===== src/rtl/uart_rx.sv =====
// uart_rx: 8N1 serial receiver with mid-bit sampling and framing-error detection.
// Optional even-parity checking is enabled by defining UART_RX_PARITY_EN, which
// adds the PARITY state and the UART_ERR_PAR output.
module uart_rx #(
  parameter int CLKS_PER_BIT = 868
) (
  input  logic       clk,
  input  logic       rst,
  input  logic       UART_RXD,
  output logic [7:0] UART_RxREG,
  output logic       UART_STA_RX,
  output logic       UART_ERR_FRM,
  output logic       UART_BUSY
`ifdef UART_RX_PARITY_EN
  ,
  output logic       UART_ERR_PAR
`endif
);

  localparam int CW = $clog2(CLKS_PER_BIT);
  localparam logic [CW-1:0] FULL_M1 = CW'(CLKS_PER_BIT - 1);
  localparam logic [CW-1:0] HALF_M1 = CW'(CLKS_PER_BIT / 2 - 1);
  localparam logic [CW-1:0] CNT_ONE = CW'(1);

  typedef enum logic [2:0] {
    IDLE,
    START,
    DATA,
    STOP,
    BRK_WAIT
`ifdef UART_RX_PARITY_EN
    ,
    PARITY
`endif
  } state_t;

  state_t        state;
  logic          sync1;
  logic          rxs;
  logic [CW-1:0] clk_cnt;
  logic [2:0]    bit_cnt;
  logic [7:0]    shreg;
`ifdef UART_RX_PARITY_EN
  logic          par_ok;
`endif

  // Two-flop synchronizer; resets to the idle (high) line level.
  always_ff @(posedge clk) begin
    if (rst) begin
      sync1 <= 1'b1;
      rxs   <= 1'b1;
    end else begin
      sync1 <= UART_RXD;
      rxs   <= sync1;
    end
  end

  // Frame FSM: all outputs are registered, strobes default low every cycle.
  always_ff @(posedge clk) begin
    if (rst) begin
      state        <= IDLE;
      clk_cnt      <= '0;
      bit_cnt      <= '0;
      shreg        <= '0;
      UART_RxREG   <= 8'h00;
      UART_STA_RX  <= 1'b0;
      UART_ERR_FRM <= 1'b0;
`ifdef UART_RX_PARITY_EN
      par_ok       <= 1'b1;
      UART_ERR_PAR <= 1'b0;
`endif
    end else begin
      UART_STA_RX  <= 1'b0;
      UART_ERR_FRM <= 1'b0;
`ifdef UART_RX_PARITY_EN
      UART_ERR_PAR <= 1'b0;
`endif
      case (state)
        IDLE: begin
          if (!rxs) begin
            clk_cnt <= '0;
            state   <= START;
          end
        end
        START: begin
          // Half a bit in: confirm the start bit is still low, else it was a glitch.
          if (clk_cnt == HALF_M1) begin
            clk_cnt <= '0;
            bit_cnt <= '0;
            state   <= rxs ? IDLE : DATA;
          end else begin
            clk_cnt <= clk_cnt + CNT_ONE;
          end
        end
        DATA: begin
          if (clk_cnt == FULL_M1) begin
            clk_cnt <= '0;
            shreg   <= {rxs, shreg[7:1]};
            bit_cnt <= bit_cnt + 3'd1;
            if (bit_cnt == 3'd7) begin
`ifdef UART_RX_PARITY_EN
              state <= PARITY;
`else
              state <= STOP;
`endif
            end
          end else begin
            clk_cnt <= clk_cnt + CNT_ONE;
          end
        end
`ifdef UART_RX_PARITY_EN
        PARITY: begin
          if (clk_cnt == FULL_M1) begin
            clk_cnt <= '0;
            par_ok  <= ~(^{shreg, rxs});
            state   <= STOP;
          end else begin
            clk_cnt <= clk_cnt + CNT_ONE;
          end
        end
`endif
        STOP: begin
          // Returning to IDLE at mid-stop keeps back-to-back start edges visible.
          if (clk_cnt == FULL_M1) begin
            clk_cnt <= '0;
            if (!rxs) begin
              UART_ERR_FRM <= 1'b1;
              state        <= BRK_WAIT;
            end else begin
              state <= IDLE;
`ifdef UART_RX_PARITY_EN
              if (par_ok) begin
                UART_RxREG  <= shreg;
                UART_STA_RX <= 1'b1;
              end else begin
                UART_ERR_PAR <= 1'b1;
              end
`else
              UART_RxREG  <= shreg;
              UART_STA_RX <= 1'b1;
`endif
            end
          end else begin
            clk_cnt <= clk_cnt + CNT_ONE;
          end
        end
        BRK_WAIT: begin
          // A held-low line yields one error; wait for it to release.
          if (rxs) state <= IDLE;
        end
        default: state <= IDLE;
      endcase
    end
  end

  assign UART_BUSY = (state != IDLE);

endmodule


===== config.mk =====
export PLATFORM = ihp-sg13g2
export DESIGN_NAME = uart_rx
export DESIGN_NICKNAME = d
export VERILOG_FILES = /design/src/rtl/uart_rx.sv
export SDC_FILE = /design/constraint.sdc
export NUM_CORES = 1
export LEC_CHECK = 0
export ABC_AREA = 0
export BUFFER_PORTS_ARGS = -buffer_cell sg13g2_buf_2
export CORE_ASPECT_RATIO = 1.25
export CORE_MARGIN = 20
export CORE_UTILIZATION = 64
export DETAILED_ROUTE_END_ITERATION = 8
export PLACE_DENSITY = 0.95
export SETUP_SLACK_MARGIN = 0.5
export SLEW_MARGIN = 20
export SYNTH_ARGS = -nofsm -noshare
export SYNTH_HDL_FRONTEND = slang
export SYNTH_SLANG_ARGS = --single-unit

===== constraint.sdc =====
create_clock -name clk -period 3.1 [get_ports clk]
set_clock_uncertainty 0.05 [all_clocks]
set_input_delay 0.155 -clock clk [delete_from_list [all_inputs] [get_ports clk]]
set_output_delay 0.155 -clock clk [all_outputs]
set_load 0.02 [all_outputs]

# After elaboration in Yosys (flattened, before gate mapping)
# Index checks and enable logic that the tools add are counted.
[op_classes]
eq_ne = 13
n_reduce_logical = 11
addsub = 2
multipliers = 0
magnitude_cmp = 0
n_shift = 0
bitwise_logic = 2
div_mod_pow = 0
mux = 18
[op_table]
columns = ["op", "n"]
rows = [
  ["$mux W10", 3],
  ["$pmux W10 S3", 1],
  ["$mux W3", 9],
  ["$pmux W3 S5", 1],
  ["$ne A2 B2 Y1 const B", 6],
  ["$add A10 B1 Y10 const B", 1],
  ["$eq A10 B10 Y1 const B", 1],
  ["$eq A10 B9 Y1 const B", 1],
  ["$eq A3 B2 Y1 const B", 2],
  ["$eq A3 B3 Y1 const B", 2],
  ["$pmux W3 S2", 1],
  ["$reduce_and A3 Y1", 2],
  ["$reduce_and A6 Y1", 1],
  ["$reduce_bool A3 Y1", 2],
  ["$reduce_and A2 Y1", 2],
  ["$add A3 B1 Y3 const B", 1],
  ["$eq A3 B1 Y1 const B", 1],
  ["$logic_not A3 Y1", 1],
  ["$reduce_or A3 Y1", 1],
  ["$mux W1", 2],
  ["$mux W2", 1],
  ["$not A1 Y1", 2],
  ["$reduce_bool A2 Y1", 1],
  ["$reduce_or A2 Y1", 1],
]
[totals]
output_inout_bits = 11
ram_bits = 0
memories = 0
elab_cells = 55
latchBits = 0
romBits = 0
in_bits = 3
register_bits = 36

# Longest topological paths before layout
# Gate-level depths: netlist of the first run.
[depth]
word_depth = 4
ltp_mapped = 7
mapped_depth_nobuf = 5

# Worst setup path before layout of the first run
# No wires, ideal clock.
[synth_path]
path_kind = "reg-to-reg"
from = "register clk_cnt[1]"
to = "register UART_RxREG[0]"
stages_incl_launch_ff = 7
n_path_buf = 1
arrival_time_ps = 1055
synth_period_minus_slack_ps = 1229
required_time_ps = 2925
path_slack_ps = 1871
setup_ps = 125
cell_sequence = "dfrbpq_1 > inv_4 > nor4_2 > nand4_1 > buf_4 > mux2_1 > nor2b_1"
[synth_via]
elab_chain_len = 2
[synth_rtl]
columns = ["element", "line_no", "source"]
rows = [
  ["from (decl)", "40", "logic [CW-1:0] clk_cnt;"],
  ["from (signal assigned)", "92", "clk_cnt <= clk_cnt + CNT_ONE;"],
  ["from (signal assigned)", "108", "clk_cnt <= clk_cnt + CNT_ONE;"],
  ["from (signal assigned)", "144", "clk_cnt <= clk_cnt + CNT_ONE;"],
  ["$eq A10 B10 Y1", "124", "if (clk_cnt == FULL_M1) begin"],
  ["$reduce_and A3 Y1 (no source line)", "n/a", ""],
  ["to (signal assigned)", "139", "UART_RxREG <= shreg;"],
  ["to (decl)", "10", "output logic [7:0] UART_RxREG,"],
]
# No other way between the ends.
# A chain may end at the register's enable or synchronous reset.

# Worst setup path after layout of the first run
[layout_path]
from = "register clk_cnt[8]"
to = "register UART_RxREG[5]"
# The elaborated chain is that of the path after synthesis.

==> results of run 1 <==
[sequential cells by signal (all words and copies together) (netlist names)]
register      cells
clk_cnt          10
UART_RxREG        8
shreg             8
bit_cnt           3
state             3
UART_ERR_FRM      1
UART_STA_RX       1
rxs               1
sync1             1
[metrics by stage]
stage / cell area [um2] / hold WS, ns / power, W / instances
4_1_cts: 3960 / 0.0466 / 0.000899 / 269
5_1_grt: 3960 / 0.0430 / 0.000924 / 269
6_report: 3960 / 0.0534 / 0.000897 / 269
2_1_floorplan: 3730 / 0.210 / 0.000677 / 242
3_5_place_dp: 3810 / 0.237 / 0.000686 / 256
3_3_place_gp: 3810 / 0.225 / 0.000683 / 256
[worst max-delay path by stage]
stage | endpoint | slack, ns
2_1_floorplan | UART_RxREG[0] | 1.87
3_3_place_gp | UART_RxREG[2] | 1.51
3_5_place_dp | UART_RxREG[5] | 1.47
4_1_cts | UART_RxREG[5] | 1.45
5_1_grt | UART_RxREG[5] | 1.27
6_report | UART_RxREG[5] | 1.42
[power by group through the flow]
stage	registers [W]	clock network, W	logic (W)
2_1_floorplan	0.000641	0	0.0000361
3_3_place_gp	0.000642	0	0.0000412
3_5_place_dp	0.000642	0	0.0000433
4_1_cts	0.000635	0.000221	0.0000437
5_1_grt	0.000634	0.000240	0.0000501
6_report	0.000635	0.000217	0.0000454
[synth_stat cells, types with 3 or more instances]
library cell,n,area (um2)
and3_1,3,38.1
o21ai_1,4,36.3
nor2_1,19,138
nand2b_1,7,63.5
xnor2_1,8,116
and2_1,8,72.6
a21o_1,3,38.1
nand3_1,6,54.4
xor2_1,3,43.5
nor4_1,6,65.3
inv_1,6,32.7
nor2b_1,15,136
nand2_1,21,152
dfrbpq_1,36,1760
a21oi_1,14,127
buf_1,7,50.8
nand4_1,7,76.2
mux2_1,9,163
nor3_1,7,63.5
[final cells by class]
class	instances	area share [%]
Inverter	7	1.10
Tie cell	36	6.60
Timing Repair Buffer	26	5.36
Sequential cell	36	44.5
Clock inverter	4	0.550
Multi-Input combinational cell	151	38.6
Clock buffer	9	3.30
[cells by family after synthesis]
| family | after synthesis | synth area share, % |
|---|---|---|
| buf+inv | 19 | 5.02 |
| other cells | 1 | 0.209 |
| simple gates | 106 | 27.4 |
| flops | 36 | 50.8 |
| xor+xnor | 11 | 4.60 |
| compound gates | 25 | 7.26 |
| mux | 9 | 4.70 |
[layer usage]
layer,part of all wire [%],track usage [%]
Metal5,0,0
Metal2,57,19.1
Metal3,39,9.07
Metal4,4.5,0.353
==> impl_metrics.csv, run 1 <==
group,metric,value,unit
outcome,status,"finished clean",
pwr,p_int,0.000756,W
global_route,grt_max_degree,9,
critical_path,path_depth,5,
die,die-width,106,um
drt,drt_iter0_drc,81,
pwr,p_seq_share,70.8,%
clock_network,post_cts_resized,0,
finish,final_util,76.4,%
drt,drt_pass1_iterations,4,
die,num_rows,21,
timing,tightestPinTransition,0.625,ns
critical_path,crit_type,"reg -> reg",
placement,pre_cts_slack,1.47,ns
critical_path,crit_arrival,1.72,ns
pwr,peakVddDrop,1.68,mV
finish,area_delta_synth_final,14.1,%
job,drv_cap,0,
clock_network,cts_tree,"done",
critical_path,cp_max_fo,8,
critical_path,worstRegToRegCells,5,
die,dieArea,0.0130,mm2
clock_network,cts_setup_buffers,0,
timing,fmax,0.596,GHz
timing,setup_slack,1.42,ns
synthesis,ys_seq_area_share,50.8,%
global_route,antenna_found_initial,0,
drt,metal3WireLength,2.22,mm
die,nWellTaps,0,
pwr,p_leak,95.5,nW
synthesis,ys.flop_type,"dfrbpq_1",
drt,ant_nets,0,
synthesis,avgSynthCellArea,16.8,um2
timing,drv_fanout,0,
global_route,grt_pass1_wl,9.33,mm
drt,wl_per_cell,21.3,um
synthesis,ys_warn_count,1,
critical_path,crit_slowest_cell,"nand4_1",
clock_network,cts.htree.levels,3,
pwr,power_switching,0.000141,W
critical_path,crit_buf_inv,0,
pwr,switching_share,15.7,%
drt,routed_wl,5.72,mm
clock_network,cts-buffers-inserted,9,
finish,register_area,0.00176,mm2
pwr,clkPwrFrac,24.1,%
placement,port_buffers,13,
critical_path,start_kind,"register",
clock_network,clk_path_buf_depth,2,
synthesis,synth_seq_cells,36,
critical_path,r2r-end,"UART_RxREG[5]",
worst_hold_path,hold_path_class,"in -> reg",
pwr,powerDensity,226,mW/mm2
clock_network,ctsRootBufferMaster,"buf_4",
timing,setup_viol,0,
timing,slew_viol_final,0,
global_route,overflow,0,
die,coreArea,0.00518,mm2
timing,period_share,54.1,%
pwr,p_comb_share,5.1,%
clock_network,holdBufCountCts,0,
worst_hold_path,holdCritStartpoint,"UART_RXD",
placement,hpwl,4.34,mm
timing,hold_violations,0,
finish,layout_common_cells,"dfrbpq_1, tiehi, nand2_1, nor2_1, nor2b_1",
synthesis,synth_cells,207,
critical_path,cp-end-kind,"register",
drt,wl_metal4,258,um
die,ioPinCount,14,
finish,nNetsFinal,270,
placement,gp_congestion,0.492,
drt,via_per_inst,5.88,
drt,dr_total_vias,1583,
timing,max-slew-margin-rel,75.1,%
timing,rsz0062_at_grt,"no",
critical_path,cp_slowest_stage_delay,0.61,ns
worst_hold_path,holdPathEnd,"sync1",
timing,tns,0,ns
finish,drive_above_1_share,9.29,%
drt,drc_errors,0,
critical_path,timing.critical_path.cells,"nand2_1 -> nor3_1 -> nand4_1 -> mux2_1 -> nor2b_1",
finish,diodes,0,
critical_path,crit_start,"clk_cnt[8]",
synthesis,netlist_area,0.00347,mm2
die,die_h,122,um
critical_path,cp_top_family,"simple AND/OR/NAND/NOR gates",
global_route,track_usage,6.75,%
finish,multi_input_area,0.00153,mm2
finish,n_fill_cell,217,
clock_network,cts.sinks,36,
die,start_util,67.0,%
worst_hold_path,min_path_cells,2,
global_route,grt_pass1_vias,1558,
timing,period_needed,1.68,ns
critical_path,r2r_setup_slack,1.42,ns
critical_path,r2r_start,"clk_cnt[8]",
critical_path,required,3.15,ns
clock_network,clk_pin_slew_worst_paths,0.04,ns
clock_network,clk_latency,0.22,ns
synthesis,synth.distinct_cells,32,
drt,metal2_length,3.24,mm
(Power assumes the default switching activity.)
==> run 2, diff against run 1 <==
--- a/config.mk
+++ b/config.mk
@@ -9,9 +9,9 @@
 export BUFFER_PORTS_ARGS = -buffer_cell sg13g2_buf_2
 export CORE_ASPECT_RATIO = 1.25
 export CORE_MARGIN = 20
-export CORE_UTILIZATION = 64
+export CORE_UTILIZATION = 53
 export DETAILED_ROUTE_END_ITERATION = 8
-export PLACE_DENSITY = 0.95
+export PLACE_DENSITY = 0.84
 export SETUP_SLACK_MARGIN = 0.5
 export SLEW_MARGIN = 20
 export SYNTH_ARGS = -nofsm -noshare
==> constraint.sdc (replaced) <==
create_clock -name clk -period 1.45 [get_ports clk]
set_clock_uncertainty 0.05 [all_clocks]
set_input_delay 0.0725 -clock clk [delete_from_list [all_inputs] [get_ports clk]]
set_output_delay 0.0725 -clock clk [all_outputs]
set_load 0.02 [all_outputs]
==> impl_metrics.csv, run 2 (same netlist as run 1, synthesis figures left out) <==
group,metric,value,unit
global_route,grt_pass1_wl,9.72,mm
clock_network,cts_tree,"done",
critical_path,crit_buf_inv,1,
critical_path,cp-end-kind,"register",
placement,gp_congestion,0.463,
drt,drt_pass1_iterations,4,
drt,dr_total_vias,1851,
clock_network,clk_latency,0.23,ns
critical_path,start_kind,"register",
critical_path,crit_top_cell,"nand2_2",
timing,fmax,0.801,GHz
finish,largest_reg_flops,10,
finish,final_common_cell,"tiehi",
global_route,overflow,0,
global_route,antenna_found_initial,0,
drt,drt_iter0_drc,151,
timing,drv_fanout,0,
clock_network,cts.sinks,36,
timing,period_needed,1.25,ns
critical_path,cp_top_family,"simple AND/OR/NAND/NOR gates",
job,drv_cap,0,
outcome,status,"finished clean",
clock_network,ctsRootBufferMaster,"buf_4",
die,num_rows,23,
finish,area_delta_synth_final,32.2,%
pwr,peakVddDrop,4.23,mV
timing,period_share,86.1,%
drt,ant_nets,0,
clock_network,clk_path_buf_depth,2,
timing,tightestPinTransition,0.258,ns
drt,routed_wl,7.12,mm
critical_path,cp_max_fo,8,
timing,tns,0,ns
placement,hpwl,4.20,mm
clock_network,cts-buffers-inserted,9,
placement,port_buffers,13,
die,dieArea,0.0147,mm2
finish,drive_above_1_share,30.2,%
die,start_util,55.5,%
finish,layout_common_cells,"tiehi, buf_1, dfrbpq_1, buf_2",
die,ioPinCount,14,
global_route,grt_max_degree,9,
global_route,grt_pass1_vias,1616,
worst_hold_path,hold_path_class,"in -> reg",
die,die-width,112,um
global_route,track_usage,6.11,%
timing,max-slew-margin-rel,89.7,%
finish,top_regs,"clk_cnt x10, UART_RxREG x8, shreg x8",
die,coreArea,0.00626,mm2
critical_path,required,1.49,ns
critical_path,crit_arrival,1.29,ns
timing,setup_viol,0,
finish,diodes,0,
clock_network,cts.htree.levels,3,
timing,slew_viol_final,0,
pwr,p_leak,137,nW
die,nWellTaps,0,
critical_path,crit_slowest_cell,"and4_2",
finish,nNetsFinal,307,
critical_path,crit_type,"reg -> reg",
critical_path,cp_slowest_stage_delay,0.28,ns
drt,via_per_inst,6.01,
critical_path,timing.critical_path.cells,"nand2_2 -> nor4_2 -> buf_2 -> and4_2 -> nand2_2 -> a21oi_1",
finish,largest-register,"clk_cnt",
finish,n_fill_cell,250,
drt,wl_per_cell,23.1,um
clock_network,clk_pin_slew_worst_paths,0.04,ns
die,die_h,131,um
drt,drc_errors,0,
pwr,power,0.00199,W
pwr,powerDensity,434,mW/mm2
timing,rsz0062_at_grt,"yes",
timing,hold_violations,0,
run 2: timing repair:
action / 4_1_cts / 5_1_grt
endpoints found under the setup margin: 34 / 34
cloned: 0 / 0
resized for setup: 33 / 28
hold buffers: 2 / 0
endpoints found under the hold margin: 3 / 0
pin swaps: 14 / 13
setup buffers: 13 / 16
run 2: path summary, 6_finish.rpt:
path	from	slack, ns	depth (start not counted)	end
min reg2reg	sync1	0.24	1	rxs
max reg2reg	clk_cnt[0]	0.20	6	shreg[0]
max	clk_cnt[0]	0.20	6	shreg[0]
min	rst	0.09	4	clk_cnt[4]
run 2: area by class of cell:
cell class                      instances  area [um2]  share of cell area (%)
Multi-Input combinational cell        151        1710                    37.2
Timing Repair Buffer                   63         624                    13.6
Tie cell                               36         261                    5.69
Clock buffer                           11         145                    3.16
Inverter                                7        43.5                   0.949
Sequential cell                        36        1790                    38.9
Clock inverter                          4        21.8                   0.474
run 2: worst register-to-register path, stage delays in order (launching register included):
cell and delay [ns]:
dfrbpq_2 0.20, nand2_2 0.07, nor4_2 0.21, buf_2 0.15, and4_2 0.28, nand2_2 0.07, a21oi_1 0.09
run 2: through the flow:
stage | cells | area [um2] | setup slack [ns] | hold slack (ns) | util, %
final | 308 | 4590 | 0.201 | 0.0916 | 73.3
after CTS | 292 | 4340 | 0.241 | 0.0559 | 69.3
after global routing | 308 | 4590 | 0.165 | 0.0700 | 73.3
after detailed placement | 262 | 3890 | 0.0592 | 0.193 | 62.2
after floorplan | 242 | 3780 | 0.262 | 0.128 | -
after global placement | 262 | 3890 | 0.109 | 0.186 | 62.2
run 2: power breakdown:
group / switching (W) / internal (W)
registers: 0.0000101 / 0.00135
logic: 0.0000780 / 0.0000511
clock network: 0.000250 / 0.000251
total: 0.000338 / 0.00165
run 2: layer usage:
metal	GRT usage (%)	wire, um	vias to the layer above	part of all wire (%)
Metal1	-	-	893	-
Metal3	8.07	2610	88	37
Metal5	0	0	-	0
Metal4	0.129	472	0	6.6
Metal2	17.4	4040	870	57
==> run 3, diff against run 2 <==
--- a/config.mk
+++ b/config.mk
@@ -7,9 +7,11 @@
 export LEC_CHECK = 0
 export ABC_AREA = 0
 export BUFFER_PORTS_ARGS = -buffer_cell sg13g2_buf_2
+export CELL_PAD_IN_SITES_DETAIL_PLACEMENT = 2
+export CELL_PAD_IN_SITES_GLOBAL_PLACEMENT = 2
 export CORE_ASPECT_RATIO = 1.25
 export CORE_MARGIN = 20
-export CORE_UTILIZATION = 53
+export CORE_UTILIZATION = 36
 export DETAILED_ROUTE_END_ITERATION = 8
 export PLACE_DENSITY = 0.84
 export SETUP_SLACK_MARGIN = 0.5
==> impl_metrics.csv, run 3 (same netlist as run 1, synthesis figures left out) <==
group,metric,value,unit
outcome,status,"finished clean",
critical_path,cp_max_fo,4,
timing,rsz0062_at_grt,"yes",
timing,hold_violations,0,
timing,period_share,87.2,%
clock_network,cts.sinks,36,
finish,drive_above_1_share,34.4,%
die,dieArea,0.0192,mm2
finish,diodes,0,
drt,drt_iter0_drc,104,
die,nWellTaps,0,
timing,period_needed,1.26,ns
placement,placedCellCount,264,
timing,tns,0,ns
finish,largest-register,"clk_cnt",
die,num_rows,28,
drt,wl_per_cell,29.9,um
finish,nNetsFinal,310,
pwr,power_switching,0.000368,W
clock_network,ctsRootBufferMaster,"buf_4",
critical_path,r2r-end,"bit_cnt[2]",
pwr,p_seq_share,67.1,%
drt,drc_errors,0,
die,coreArea,0.00925,mm2
clock_network,cts_tree,"done",
global_route,grt_pass1_wl,13.3,mm
finish,top_regs,"clk_cnt x10, UART_RxREG x8, shreg x8",
timing,drv_fanout,0,
timing,max-slew-margin-rel,90.4,%
finish,area_delta_synth_final,34.3,%
timing,setup_slack,0.185,ns
critical_path,start_kind,"register",
pwr,p_comb_share,7.4,%
critical_path,crit_type,"reg -> reg",
timing,slew_viol_final,0,
placement,hpwl,5.12,mm
timing,fmax,0.791,GHz
pwr,p_leak,302,nW
pwr,switching_share,18.1,%
global_route,grt_max_degree,9,
global_route,overflow,0,
critical_path,r2r_setup_slack,0.19,ns
critical_path,cp-end-kind,"register",
clock_network,clk_pin_slew_worst_paths,0.05,ns
placement,pre_cts_slack,0.0595,ns
die,die_h,150,um
finish,n_fill_cell,604,
pwr,powerDensity,435,mW/mm2
pwr,peakVddDrop,6.17,mV
clock_network,cts.htree.levels,3,
placement,gp_congestion,0.484,
global_route,track_usage,6.53,%
pwr,clkPwrFrac,25.5,%
drt,dr_total_vias,1856,
critical_path,required,1.50,ns
finish,stdcell_count,311,
placement,port_buffers,13,
die,start_util,37.6,%
drt,drt_pass1_iterations,4,
clock_network,cts-buffers-inserted,9,
timing,setup_viol,0,
critical_path,worstRegToRegCells,7,
worst_hold_path,holdPathEnd,"clk_cnt[8]",
die,ioPinCount,14,
drt,ant_nets,0,
critical_path,crit_arrival,1.31,ns
timing,tightestPinTransition,0.240,ns
pwr,power,0.00203,W
drt,routed_wl,9.31,mm
critical_path,r2r_start,"clk_cnt[0]",
worst_hold_path,holdCritStartpoint,"rst",
worst_hold_path,hold_path_class,"in -> reg",
worst_hold_path,min_path_cells,4,
global_route,antenna_found_initial,0,
drt,via_per_inst,5.97,
finish,largest_reg_flops,10,
pwr,p_int,0.00166,W
global_route,grt_pass1_vias,1919,
clock_network,clk_path_buf_depth,2,
clock_network,clk_latency,0.23,ns
finish,layout_common_cells,"tiehi, buf_1, dfrbpq_1, buf_2, nand2_2",
die,die-width,128,um
job,drv_cap,0,
finish,final_common_cell,"tiehi",
## run 3: per-stage QoR
step | cell area [um2] | util (%) | hold WS, ns
2_1_floorplan | 3780 | - | 0.128
3_3_place_gp | 3910 | 42.3 | 0.188
3_5_place_dp | 3910 | 42.3 | 0.194
4_1_cts | 4380 | 47.3 | 0.0585
5_1_grt | 4660 | 50.4 | 0.0866
6_report | 4660 | 50.4 | 0.0893
## run 3: per-layer routing
layer	wire, um	share of wire, %	up-vias	global-route usage (%)
Metal1	-	-	902	-
Metal2	5680	61	905	18.9
Metal3	3270	35	49	8.40
Metal4	359	3.9	0	0.199
Metal5	0	0	-	0
## run 3: critical path, cell delays in order (launching register included)
cell	delay [ns]
dfrbpq_2	0.20
buf_1	0.09
buf_8	0.08
inv_1	0.05
nor4_2	0.18
a22oi_1	0.15
or4_1	0.21
a221oi_1	0.12
## run 3: how the worst max path moves through the flow
stage               start             to  slack, ns  cells past startpoint
6_report       clk_cnt[0]     bit_cnt[2]       0.19                      7
5_1_grt        clk_cnt[0]     bit_cnt[2]       0.10                      7
4_1_cts        clk_cnt[7]     bit_cnt[0]       0.22                      7
3_5_place_dp   clk_cnt[8]       shreg[1]       0.06                      6
3_3_place_gp   clk_cnt[5]       shreg[1]       0.06                      6
2_1_floorplan  clk_cnt[0]  UART_RxREG[0]       0.26                      6
## run 3: what timing repair did
| item | 4_1_cts | 5_1_grt |
|---|---|---|
| setup buffers | 17 | 14 |
| gates resized for setup | 25 | 44 |
| hold endpoints to repair | 1 | 0 |
| hold buffers | 1 | 0 |
| pin swaps | 7 | 27 |
| setup endpoints to repair | 34 | 35 |
## run 3: layout make-up
type / count / area [um2] / area share, %
Clock buffer: 11 / 145 / 3.11
Sequential cell: 36 / 1780 / 38.2
Timing Repair Buffer: 66 / 639 / 13.7
Multi-Input combinational cell: 151 / 1770 / 37.9
Inverter: 7 / 43.5 / 0.934
Clock inverter: 4 / 21.8 / 0.467
Tie cell: 36 / 261 / 5.60
## run 3: power groups by stage
stage	clock network [W]	logic, W	registers (W)
2_1_floorplan	0	0.0000780	0.00137
3_3_place_gp	0	0.0000941	0.00138
3_5_place_dp	0	0.0000952	0.00138
4_1_cts	0.000515	0.000121	0.00136
5_1_grt	0.000571	0.000166	0.00136
6_report	0.000518	0.000151	0.00136
